File: src/rtl/video_timing_pkg.sv
// ---------------------------------------------------------------------------
// video_timing_pkg
// Shared video timing for the 256x240 display path. Both the sync generator
// and the framebuffer read the visible-area sizes from here so the two can
// never disagree about the raster geometry.
//
// Contents:
//   coord_t           9-bit unsigned beam coordinate type
//   H_* / V_*         raw porch, sync and visible sizes
//   H_SYNC_START/END, H_MAX, V_SYNC_START/END, V_MAX   derived positions
//   TIMING_OK         elaboration-time legality of the numbers above
// ---------------------------------------------------------------------------
package video_timing_pkg;

  localparam int COORD_W = 9;
  typedef logic [COORD_W-1:0] coord_t;

  localparam int H_DISPLAY = 256;
  localparam int H_BACK    = 23;
  localparam int H_FRONT   = 7;
  localparam int H_SYNC    = 23;

  localparam int V_DISPLAY = 240;
  localparam int V_TOP     = 5;
  localparam int V_BOTTOM  = 14;
  localparam int V_SYNC    = 3;

  // Sync pulses sit right after the front porch; the back porch closes the
  // line/frame, so the counters wrap straight from back porch into display.
  localparam int H_SYNC_START = H_DISPLAY + H_FRONT;
  localparam int H_SYNC_END   = H_SYNC_START + H_SYNC - 1;
  localparam int H_MAX        = H_DISPLAY + H_BACK + H_FRONT + H_SYNC - 1;

  localparam int V_SYNC_START = V_DISPLAY + V_BOTTOM;
  localparam int V_SYNC_END   = V_SYNC_START + V_SYNC - 1;
  localparam int V_MAX        = V_DISPLAY + V_TOP + V_BOTTOM + V_SYNC - 1;

  // Every field must be non-empty and both counters must fit in coord_t.
  localparam bit TIMING_OK =
      (H_DISPLAY >= 1) && (H_BACK >= 1) && (H_FRONT >= 1) && (H_SYNC >= 1) &&
      (V_DISPLAY >= 1) && (V_TOP >= 1) && (V_BOTTOM >= 1) && (V_SYNC >= 1) &&
      (H_MAX < (1 << COORD_W)) && (V_MAX < (1 << COORD_W));

endpackage

File: src/rtl/hvsync_generator_if.sv
// ---------------------------------------------------------------------------
// hvsync_generator_if
// Beam position and sync bundle from the sync generator to its consumers.
//
// Signals:
//   hsync, vsync   registered sync pulses, active high
//   display_on     beam inside the visible 256x240 area
//   hpos, vpos     current beam coordinates
// Modports:
//   master   the sync generator (drives everything)
//   slave    pixel/framebuffer logic (reads everything)
// ---------------------------------------------------------------------------
interface hvsync_generator_if;
  import video_timing_pkg::*;

  logic   hsync;
  logic   vsync;
  logic   display_on;
  coord_t hpos;
  coord_t vpos;

  modport master (output hsync, vsync, display_on, hpos, vpos);
  modport slave  (input  hsync, vsync, display_on, hpos, vpos);

endinterface

File: src/rtl/hvsync_generator_wrap_counter.sv
// ---------------------------------------------------------------------------
// wrap_counter
// Up-counter that runs 0..MAX and then returns to 0, advancing only while
// enable is high. wrap flags the enabled cycle on which count sits at MAX,
// i.e. the cycle whose edge takes it back to 0, so it can chain a second
// counter without extra latency.
//
// Ports:
//   clk      pixel clock
//   reset    synchronous, active low
//   enable   count this cycle
//   count    current value
//   wrap     enable && count == MAX (combinational)
// ---------------------------------------------------------------------------
module wrap_counter #(
  parameter int WIDTH = 9,
  parameter int MAX   = 308
) (
  input  logic             clk,
  input  logic             reset,
  input  logic             enable,
  output logic [WIDTH-1:0] count,
  output logic             wrap
);

  localparam logic [WIDTH-1:0] MAX_V = WIDTH'(MAX);

  assign wrap = enable && (count == MAX_V);

  // Reset beats both counting and wrapping.
  always_ff @(posedge clk) begin
    if (!reset) begin
      count <= '0;
    end else if (enable) begin
      count <= wrap ? '0 : count + 1'b1;
    end
  end

endmodule

File: src/rtl/hvsync_generator.sv
// ---------------------------------------------------------------------------
// hvsync_generator
// Raster timing for a 256x240 display: a horizontal pixel counter, a vertical
// line counter stepped at each line end, registered sync pulses and a
// combinational visible-area flag.
//
// Ports:
//   clk     pixel clock, all state changes on its rising edge
//   reset   synchronous, active low
//   vid     hvsync_generator_if.master: hsync, vsync, display_on, hpos, vpos
// ---------------------------------------------------------------------------
module hvsync_generator
  import video_timing_pkg::*;
(
  input  logic                clk,
  input  logic                reset,
  hvsync_generator_if.master  vid
);

  localparam coord_t H_SYNC_START_C = COORD_W'(H_SYNC_START);
  localparam coord_t H_SYNC_END_C   = COORD_W'(H_SYNC_END);
  localparam coord_t V_SYNC_START_C = COORD_W'(V_SYNC_START);
  localparam coord_t V_SYNC_END_C   = COORD_W'(V_SYNC_END);
  localparam coord_t H_DISPLAY_C    = COORD_W'(H_DISPLAY);
  localparam coord_t V_DISPLAY_C    = COORD_W'(V_DISPLAY);

  // Refuse to build with timing that would overflow the coordinates or
  // collapse a porch/sync field to nothing.
  if (!TIMING_OK) begin : g_illegal_timing
    $fatal(1, "hvsync_generator: illegal video timing parameters");
  end

  coord_t hpos;
  coord_t vpos;
  logic   h_wrap;
  logic   v_wrap;
  logic   hsync_q;
  logic   vsync_q;

  wrap_counter #(.WIDTH(COORD_W), .MAX(H_MAX)) u_h_counter (
    .clk    (clk),
    .reset  (reset),
    .enable (1'b1),
    .count  (hpos),
    .wrap   (h_wrap)
  );

  // The line counter only moves on the last pixel of each line.
  wrap_counter #(.WIDTH(COORD_W), .MAX(V_MAX)) u_v_counter (
    .clk    (clk),
    .reset  (reset),
    .enable (h_wrap),
    .count  (vpos),
    .wrap   (v_wrap)
  );

  // A frame can only end on a line end.
  a_frame_end_on_line_end : assert property (
    @(posedge clk) disable iff (!reset) v_wrap |-> h_wrap
  );

  // Syncs are decoded from the current position and registered, so each
  // pulse appears one clock after the position that starts it.
  always_ff @(posedge clk) begin
    if (!reset) begin
      hsync_q <= 1'b0;
      vsync_q <= 1'b0;
    end else begin
      hsync_q <= (hpos >= H_SYNC_START_C) && (hpos <= H_SYNC_END_C);
      vsync_q <= (vpos >= V_SYNC_START_C) && (vpos <= V_SYNC_END_C);
    end
  end

  assign vid.hpos       = hpos;
  assign vid.vpos       = vpos;
  assign vid.hsync      = hsync_q;
  assign vid.vsync      = vsync_q;
  assign vid.display_on = (hpos < H_DISPLAY_C) && (vpos < V_DISPLAY_C);

endmodule

File: src/flat_wrapper.sv
// flat-port wrapper written by rule: the top's interface ports become plain ports
module hvsync_generator_flat import video_timing_pkg::*;
  (clk, reset, vid_hsync, vid_vsync, vid_display_on, vid_hpos, vid_vpos);
  hvsync_generator_if vid_i ();
  input  logic clk;
  input  logic reset;
  output wire logic [$bits(vid_i.hsync)-1:0] vid_hsync;
  output wire logic [$bits(vid_i.vsync)-1:0] vid_vsync;
  output wire logic [$bits(vid_i.display_on)-1:0] vid_display_on;
  output wire logic [$bits(vid_i.hpos)-1:0] vid_hpos;
  output wire logic [$bits(vid_i.vpos)-1:0] vid_vpos;
  assign vid_hsync = vid_i.hsync;
  assign vid_vsync = vid_i.vsync;
  assign vid_display_on = vid_i.display_on;
  assign vid_hpos = vid_i.hpos;
  assign vid_vpos = vid_i.vpos;
  hvsync_generator u_core (.clk(clk), .reset(reset), .vid(vid_i));
endmodule
File: config.mk
export PLATFORM = ihp-sg13g2
export DESIGN_NAME = hvsync_generator_flat
export DESIGN_NICKNAME = d
export VERILOG_FILES = /design/src/rtl/video_timing_pkg.sv /design/src/rtl/hvsync_generator_if.sv /design/src/rtl/hvsync_generator_wrap_counter.sv /design/src/rtl/hvsync_generator.sv /design/src/flat_wrapper.sv
export SDC_FILE = /design/constraint.sdc
export NUM_CORES = 1
export LEC_CHECK = 0
export ABC_AREA = 1
export BUFFER_PORTS_ARGS = -buffer_cell sg13g2_buf_2
export CAP_MARGIN = 20
export CORE_AREA = 30 30 93 96
export DETAILED_ROUTE_END_ITERATION = 16
export DIE_AREA = 0 0 123 126
export GPL_ROUTABILITY_DRIVEN = 0
export PLACE_DENSITY_LB_ADDON = 0.05
export SETUP_SLACK_MARGIN = 0.3
export SYNTH_ARGS = -nofsm -noshare
export SYNTH_HDL_FRONTEND = slang
export SYNTH_SLANG_ARGS = --single-unit
File: constraint.sdc
create_clock -name clk -period 2.65 [get_ports clk]
set_input_delay 0 -clock clk [delete_from_list [all_inputs] [get_ports clk]]
set_output_delay 0 -clock clk [all_outputs]
set_load 0.03 [all_outputs]
==> results of run 1 <==
[worst max-delay path: stages (launching register included)]
cell	delay (ns)
sg13g2_dfrbpq_1	0.22
sg13g2_nor2_2	0.07
sg13g2_nand2_2	0.08
sg13g2_nor3_2	0.19
sg13g2_buf_1	0.17
sg13g2_nand3_1	0.11
sg13g2_nand2_1	0.05
sg13g2_nand2_1	0.06
sg13g2_nor2b_2	0.04
[cell usage after synthesis]
cell / n
sg13g2_nor2_1: 23
sg13g2_dfrbpq_1: 20
sg13g2_inv_1: 18
sg13g2_nand2_1: 17
sg13g2_nor3_1: 16
sg13g2_a21oi_1: 6
sg13g2_nand3_1: 6
sg13g2_nand2_2: 4
sg13g2_nand4_1: 4
sg13g2_nor2b_1: 4
sg13g2_nor2_2: 3
sg13g2_xnor2_1: 3
sg13g2_inv_2: 2
sg13g2_nor2b_2: 2
sg13g2_a21o_1: 1
sg13g2_nor3_2: 1
sg13g2_nor4_1: 1
sg13g2_tiehi: 1
[placed cells by master (no fill, tap or decap), drive strengths merged, types with 3 or more instances in the layout]
cell type	n
buf	28
nor2	26
nand2	21
dfrbpq	20
tiehi	20
inv	20
nor3	17
nand3	6
a21oi	6
nor2b	6
nand4	4
xnor2	3
[report_power, final]
| part | total (mW) | internal (mW) | switching (mW) |
|---|---|---|---|
| combinational | 0.0187 | 0.00614 | 0.0126 |
| sequential | 0.411 | 0.409 | 0.00221 |
| clock | 0.0996 | 0.0375 | 0.0619 |
[flip-flops by register name (all words and copies together) (netlist names)]
name	cells
u_core.u_h_counter.count	9
u_core.u_v_counter.count	9
u_core.vid.hsync	1
u_core.vid.vsync	1
[layout make-up]
class                      instances  area [um2]
fill                             248        1695
sequential                        20       979.8
multi-input combinational         91       809.2
timing repair buffer              24       223.2
tie                               20       145.2
inverter                          20       112.5
clock buffer                       5       45.36
[what timing repair did]
| action | in CTS | in global routing |
|---|---|---|
| endpoints found under the hold margin | 3 | 0 |
| setup buffers | 0 | 0 |
| hold buffers | 1 | 0 |
[routing by layer]
| layer | wire (um) | vias to the layer above |
|---|---|---|
| Metal1 | - | 514 |
| Metal2 | 2060 | 383 |
| Metal3 | 1428 | 8 |
| Metal4 | 16 | 0 |
| Metal5 | 0 | - |
[worst min-delay path by stage]
stage | start | endpoint | depth (start not counted)
2_1_floorplan | reset | u_core.u_v_counter.count[0] | 2
6_report | u_core.u_h_counter.count[0] | u_core.u_h_counter.count[0] | 1
5_1_grt | u_core.u_h_counter.count[0] | u_core.u_h_counter.count[0] | 1
4_1_cts | u_core.u_h_counter.count[0] | u_core.u_h_counter.count[0] | 1
3_3_place_gp | reset | u_core.u_v_counter.count[6] | 3
3_5_place_dp | reset | u_core.u_v_counter.count[6] | 3
[logic make-up after synthesis]
kind of cell           share of synthesized area, %
AND/OR/NAND/NOR                               36.60
flip-flops                                    51.33
buffers and inverters                         5.894
AO/OA/AOI/OAI                                 3.517
XOR/XNOR                                      2.281
other                                        0.3802
[per-stage QoR]
stage	power (mW)	cells
floorplan	0.4302	151
global placement	0.4358	174
detailed placement	0.4360	174
CTS	0.5342	180
global route	0.5460	180
finish	0.5294	180
==> flow_summary.json, run 1 <==
{
  "via_per_inst": 5.028,
  "setup-tns-final_ns": 0,
  "sinks_on_clock_net": 20,
  "worst-path-max-fanout": 6,
  "postRouteWirelength_um": 3505,
  "power_density_nw_per_um2": 228.7,
  "bufs_on_longest_clock_path": 2,
  "grt_antenna_before_repair": 0,
  "timing.max_slew.rel_slack_pct": 90.83,
  "io_pins": 23,
  "crit_end": "u_core.u_v_counter.count[8]",
  "start_util_pct": 47.60,
  "tapcell.inserted": 0,
  "post_dp_cell_area_um2": 2253,
  "die-width_um": 123,
  "final.setup.worst_slack_ns": 1.539,
  "synth_top_cells_by_area": "sg13g2_dfrbpq_1 51%, sg13g2_nor2_1 8.7%, sg13g2_nor3_1 7.6%, sg13g2_nand2_1 6.5%, sg13g2_inv_1 5.1%",
  "initialDrtViolationCount": 51,
  "finalClockSkew_ns": 0.002352,
  "die_y_um": 126,
  "rsz0062_at_grt": "false",
  "dp_hpwl_um": 2880,
  "arrival_ns": 1.19,
  "count_of_yosys_warnings_during_synthesis": 1,
  "first_pass_grt_wire_length_um": 5601,
  "grt_max_degree": 9,
  "worst_setup_path_startpoint": "u_core.u_h_counter.count[7]",
  "count_of_state_elements_after_synthesis": 20,
  "critPathKind": "register to register",
  "crit_required_ns": 2.73,
  "finalHoldWorstSlack_ns": 0.3243,
  "groute.layer.metal2.usage_pct": 8.545,
  "grt_util_all_layers_pct": 3.234,
  "htreeDepth": 2,
  "final_hold_vio_count": 0,
  "reg2regPathDepth": 8,
  "global_route.usage.metal4_pct": 0,
  "yosys_cell_types": 18,
  "numCtsBuffers": 5,
  "cts_repair_resize_count": 0,
  "worstReg2RegEnd": "u_core.u_v_counter.count[8]",
  "preCtsSetupSlack_ns": 1.562,
  "timing_max_transition_violations_final": 0,
  "detail-route-antenna-nets": 0,
  "design_area_um2": 2315,
  "run_status": "completed",
  "pins_over_their_fanout_limit": 0,
  "remaining_drc_errors": 0,
  "cts.clk_slew.worst_paths_ns": 0.06,
  "placeableCoreArea_um2": 4010,
  "rows": 17,
  "die-area_um2": 15500,
  "grt_overflow_total": 0,
  "grt_busiest_layer": "Metal2",
  "final_min_period_over_clock_period_pct": 41.93,
  "start_kind": "register",
  "clock_insertion_delay_at_the_later_pin_of_the_skew_report_ns": 0.19,
  "synthesis.area_um2": 1909,
  "crit-reg2reg-launch": "u_core.u_h_counter.count[7]",
  "grt_util_metal3_pct": 4.863,
  "wire_per_inst_um": 19.47,
  "total_number_of_vias": 905,
  "layout.core_utilization_pct": 57.74,
  "synthDominantAreaCellType": "sg13g2_dfrbpq_1",
  "drv_cap": 0,
  "area_delta_synth_final_pct": 21.29,
  "slew_at_the_pin_closest_to_its_max_slew_limit_ns": 0.2298,
  "portBuffers": 22,
  "power.leakage_nw": 109.5,
  "cts_root_buffer": "sg13g2_buf_2",
  "avg_cell_area_syn_um2": 14.46,
  "post_layout_nets": 184,
  "post_route_cells_drive_above_1_share_pct": 21.67,
  "max_freq_mhz": 899.9,
  "final-setup-viol-count": 0,
  "antennaDiodeCount": 0,
  "synth.top_cell.area_share_pct": 51.33,
  "clock_tree_from_tritoncts": "built",
  "ir_worst_vdd_mv": 1.267,
  "seq_area_frac_synth_pct": 51.33,
  "worst-r2r-setup-slack_ns": 1.54,
  "drt_first_pass_iters": 4,
  "hp-class": "register to register",
  "synthCells": 132,
  "finalWorstPathRequiredPeriod_ns": 1.111,
  "vias_in_the_first_global_route": 904,
  "worst_setup_path_end_kind": "register"
}
Power figures use the tool's default switching activity.
==> run 2, diff against run 1 <==
clock period = 1.1 ns   (was 2.65 ns; I/O delays follow)
==> flow_summary.json, run 2 (synthesis results as in run 1) <==
{
  "run_status": "completed",
  "pins_over_their_fanout_limit": 0,
  "portBuffers": 22,
  "grt_antenna_before_repair": 0,
  "rsz0062_at_grt": "true",
  "grt_overflow_total": 0,
  "max_freq_mhz": 985.4,
  "post_layout_nets": 231,
  "worst_setup_path_end_kind": "register",
  "die_y_um": 126,
  "via_per_inst": 4.948,
  "grt_max_degree": 9,
  "htreeDepth": 2,
  "timing.max_slew.rel_slack_pct": 92.06,
  "first_pass_grt_wire_length_um": 6523,
  "die-area_um2": 15500,
  "final_common_cell": "sg13g2_buf_1",
  "placed_cells_incl_taps": 176,
  "cts_root_buffer": "sg13g2_buf_2",
  "total_number_of_vias": 1138,
  "detail-route-antenna-nets": 0,
  "clock_insertion_delay_at_the_later_pin_of_the_skew_report_ns": 0.20,
  "top_regs": "u_core.u_h_counter.count (9), u_core.u_v_counter.count (9)",
  "power.leakage_nw": 84.76,
  "wire_per_inst_um": 18.96,
  "postRouteWirelength_um": 4361,
  "dp_hpwl_um": 2928,
  "initialDrtViolationCount": 74,
  "timing_max_transition_violations_final": 0,
  "slew_at_the_pin_closest_to_its_max_slew_limit_ns": 0.1992,
  "sinks_on_clock_net": 20,
  "remaining_drc_errors": 0,
  "io_pins": 23,
  "rows": 17,
  "final_cell_mix": "43 x sg13g2_buf_1, 32 x sg13g2_buf_2, 20 x sg13g2_tiehi",
  "final-setup-viol-count": 0,
  "placeableCoreArea_um2": 4010,
  "critPathKind": "register to register",
  "ir_worst_vdd_mv": 6.171,
  "die-width_um": 123,
  "hp-class": "input pin to register",
  "setup-tns-final_ns": 0,
  "grt_util_all_layers_pct": 3.814,
  "bufs_on_longest_clock_path": 2,
  "vias_in_the_first_global_route": 1056,
  "fin_cells": 230,
  "area_delta_synth_final_pct": 52.47,
  "numCtsBuffers": 5,
  "worst-path-max-fanout": 5,
  "finalWorstPathRequiredPeriod_ns": 1.015,
  "post_route_cells_drive_above_1_share_pct": 41.30,
  "final_hold_vio_count": 0,
  "antennaDiodeCount": 0,
  "final_min_period_over_clock_period_pct": 92.25,
  "crit_required_ns": 1.18,
  "finalClockSkew_ns": 0.007204,
  "drt_first_pass_iters": 4,
  "start_util_pct": 47.60,
  "drv_cap": 0,
  "power_density_nw_per_um2": 461.7,
  "arrival_ns": 1.10,
  "tapcell.inserted": 0,
  "start_kind": "register",
  "clock_tree_from_tritoncts": "built",
  "cts.clk_slew.worst_paths_ns": 0.07
}
run 2: cell count changes in the layout (fill, tap and decap cells not counted), sizes merged:
cell,change
buf,+49
dlygate4sd3,+1
run 2: what timing repair did:
| action | CTS | global route |
|---|---|---|
| hold buffers | 2 | 0 |
| setup buffers | 36 | 8 |
| resized for setup | 27 | 16 |
| pin swaps | 19 | 12 |
| endpoints found under the hold margin | 3 | 0 |
| setup endpoints to repair | 20 | 21 |
run 2: area by class of cell:
cell class,count,area [um2]
fill,195,1100
clock buffer,8,67.13
multi-input combinational,91,948.9
tie,20,145.2
timing repair buffer,71,615.1
inverter,20,125.2
sequential,20,1009
run 2: metrics by stage:
step                power [mW]  instance area [um2]  util, %  worst slack (ns)  hold slack, ns
finish                   1.344                 2910    72.58           0.08520          0.1227
global route             1.380                 2910    72.58           0.01688          0.1238
CTS                      1.342                 2785    69.46            0.1459          0.1076
detailed placement       1.054                 2306    57.51           0.08604          0.2017
global placement         1.054                 2306    57.51            0.1421          0.1986
floorplan                1.041                 2085        -            0.1111         0.08556
run 2: final timing paths:
path / start / end / slack, ns / cells after the start
hold / removal: reset / u_core.u_v_counter.count[2] / 0.12 / 3
setup / recovery: u_core.u_h_counter.count[5] / u_core.u_v_counter.count[7] / 0.09 / 9
setup reg to reg: u_core.u_h_counter.count[5] / u_core.u_v_counter.count[7] / 0.09 / 9
hold reg to reg: u_core.u_v_counter.count[7] / u_core.u_v_counter.count[7] / 0.35 / 2
run 2: worst max-delay path: stages (launching register included):
cell and delay, ns:
sg13g2_dfrbpq_2 0.20, sg13g2_inv_2 0.03, sg13g2_nor2_2 0.05, sg13g2_nand2_2 0.07, sg13g2_nor3_2 0.18, sg13g2_buf_1 0.11, sg13g2_nand3_1 0.09, sg13g2_buf_1 0.10
sg13g2_nand2_1 0.03, sg13g2_a21oi_1 0.04
run 2: per-layer routing:
metal,GRT usage [%],wire length [um]
Metal5,0,0
Metal4,0,181
Metal3,5.155,1560
Metal2,10.85,2619
run 2: power by group:
group	internal (mW)	switching (mW)	total (mW)
combinational	0.0240	0.0389	0.0629
sequential	0.988	0.00385	0.991
clock	0.121	0.168	0.289
total	1.13	0.211	1.34
==> run 3, diff against run 2 <==
clock period = 1.3 ns   (was 1.1 ns; I/O delays follow)
==> flow_summary.json, run 3 (synthesis results as in run 1) <==
{
  "htreeDepth": 2,
  "finalClockSkew_ns": 0.003649,
  "final_cell_mix": "30 x sg13g2_buf_2, 21 x sg13g2_nor2_1, 20 x sg13g2_tiehi",
  "drt_first_pass_iters": 4,
  "die-area_um2": 15500,
  "timing_max_transition_violations_final": 0,
  "io_pins": 23,
  "arrival_ns": 1.05,
  "final_min_period_over_clock_period_pct": 74.24,
  "dp_hpwl_um": 2881,
  "portBuffers": 22,
  "final_common_cell": "sg13g2_buf_2",
  "via_per_inst": 5.076,
  "ir_worst_vdd_mv": 2.581,
  "max_freq_mhz": 1036,
  "placed_cells_incl_taps": 174,
  "start_kind": "register",
  "run_status": "completed",
  "pins_over_their_fanout_limit": 0,
  "drv_cap": 0,
  "final-setup-viol-count": 0,
  "total_number_of_vias": 1000,
  "grt_antenna_before_repair": 0,
  "power.combinational.fraction_pct": 3.6,
  "power.clock.fraction_pct": 21.3,
  "numCtsBuffers": 5,
  "tapcell.inserted": 0,
  "slew_at_the_pin_closest_to_its_max_slew_limit_ns": 0.2087,
  "detail-route-antenna-nets": 0,
  "die_y_um": 126,
  "post_layout_nets": 198,
  "vias_in_the_first_global_route": 914,
  "p_sw_share_pct": 14.90,
  "postRouteWirelength_um": 3801,
  "grt_util_all_layers_pct": 3.350,
  "cts_root_buffer": "sg13g2_buf_2",
  "rows": 17,
  "post_route_cells_drive_above_1_share_pct": 30.96,
  "grt_max_degree": 9,
  "crit_required_ns": 1.39,
  "wire_per_inst_um": 19.29,
  "power_density_nw_per_um2": 448.0,
  "sinks_on_clock_net": 20,
  "cts.clk_slew.worst_paths_ns": 0.06,
  "first_pass_grt_wire_length_um": 5695,
  "crit-reg2reg-launch": "u_core.u_h_counter.count[6]",
  "remaining_drc_errors": 0,
  "clock_tree_from_tritoncts": "built",
  "share_seq_of_total_power_pct": 75.1,
  "worst_setup_path_end_kind": "register",
  "die-width_um": 123,
  "initialDrtViolationCount": 83,
  "design_area_um2": 2497,
  "area_delta_synth_final_pct": 30.80,
  "top_regs": "u_core.u_h_counter.count (9), u_core.u_v_counter.count (9)",
  "min-delay-start": "u_core.u_h_counter.count[0]",
  "final_hold_vio_count": 0,
  "finalWorstPathRequiredPeriod_ns": 0.9651,
  "placeableCoreArea_um2": 4010,
  "antennaDiodeCount": 0,
  "setup-tns-final_ns": 0,
  "clock_insertion_delay_at_the_later_pin_of_the_skew_report_ns": 0.20,
  "rsz0062_at_grt": "true",
  "bufs_on_longest_clock_path": 2,
  "hp-class": "register to register",
  "fin_cells": 197,
  "worst-path-max-fanout": 4,
  "post_dp_cell_area_um2": 2264,
  "critPathKind": "register to register",
  "start_util_pct": 47.60,
  "power.internal_mw": 0.9518,
  "worst_setup_path_startpoint": "u_core.u_h_counter.count[6]",
  "p_switching_mw": 0.1666,
  "timing.max_slew.rel_slack_pct": 91.68,
  "power.leakage_nw": 104.4,
  "grt_overflow_total": 0
}
[run 3: cell types whose count changed in the layout (fill, tap and decap cells not counted), sizes merged]
cell         delta
buf            -32
dlygate4sd3     -1
[run 3: through the flow]
stage / utilization, % / hold slack (ns) / setup slack, ns / power, mW
after global routing: 62.26 / 0.3063 / 0.2689 / 1.154
after detailed placement: 56.47 / 0.1947 / 0.2175 / 0.8911
after CTS: 59.32 / 0.2898 / 0.3156 / 1.130
after global placement: 56.47 / 0.1974 / 0.2657 / 0.8908
final: 62.26 / 0.2858 / 0.3349 / 1.119
after floorplan: - / 0.08556 / 0.3007 / 0.8797
[run 3: path summary, 6_finish.rpt]
| kind | end | slack (ns) | depth (start not counted) |
|---|---|---|---|
| setup / recovery | u_core.u_v_counter.count[7] | 0.33 | 8 |
| hold / removal | u_core.u_h_counter.count[0] | 0.29 | 1 |
| setup reg to reg | u_core.u_v_counter.count[7] | 0.33 | 8 |
| hold reg to reg | u_core.u_h_counter.count[0] | 0.29 | 1 |
[run 3: worst max-delay path, cell delays in order (launching register included)]
cell,delay (ns)
sg13g2_dfrbpq_2,0.21
sg13g2_nor2_2,0.06
sg13g2_nand2_2,0.07
sg13g2_nor3_2,0.12
sg13g2_buf_2,0.13
sg13g2_nand3_1,0.10
sg13g2_buf_1,0.10
sg13g2_nand2_1,0.03
sg13g2_a21oi_1,0.03
[run 3: routing by layer]
| layer | up-vias | wire (um) | share of wire [%] | global-route usage (%) |
|---|---|---|---|---|
| Metal2 | 432 | 2260 | 59 | 9.023 |
| Metal5 | - | 0 | 0 | 0 |
| Metal3 | 22 | 1463 | 38 | 4.908 |
| Metal1 | 546 | - | - | - |
| Metal4 | 0 | 77 | 2.0 | 0 |
[run 3: area by class of cell]
type | count | area, um2
tie cells | 20 | 145.2
fillers | 217 | 1513
clock buffers | 8 | 67.13
repair buffers | 38 | 330.2
inverters | 20 | 112.5
flip-flops and latches | 20 | 1003
multi-input cells | 91 | 838.3
[run 3: timing repair]
item / CTS / global route
endpoints found under the setup margin: 6 / 11
hold buffers: 1 / 0
pin swaps: 1 / 4
resized for setup: 2 / 13
setup buffers: 2 / 12
hold endpoints to repair: 4 / 0
[run 3: power groups by stage]
stage | registers (mW) | clock network, mW | logic (mW)
global route | 0.838 | 0.270 | 0.0453
finish | 0.840 | 0.238 | 0.0405
CTS | 0.838 | 0.253 | 0.0388
floorplan | 0.860 | 0 | 0.0196
detailed placement | 0.854 | 0 | 0.0367
global placement | 0.854 | 0 | 0.0365
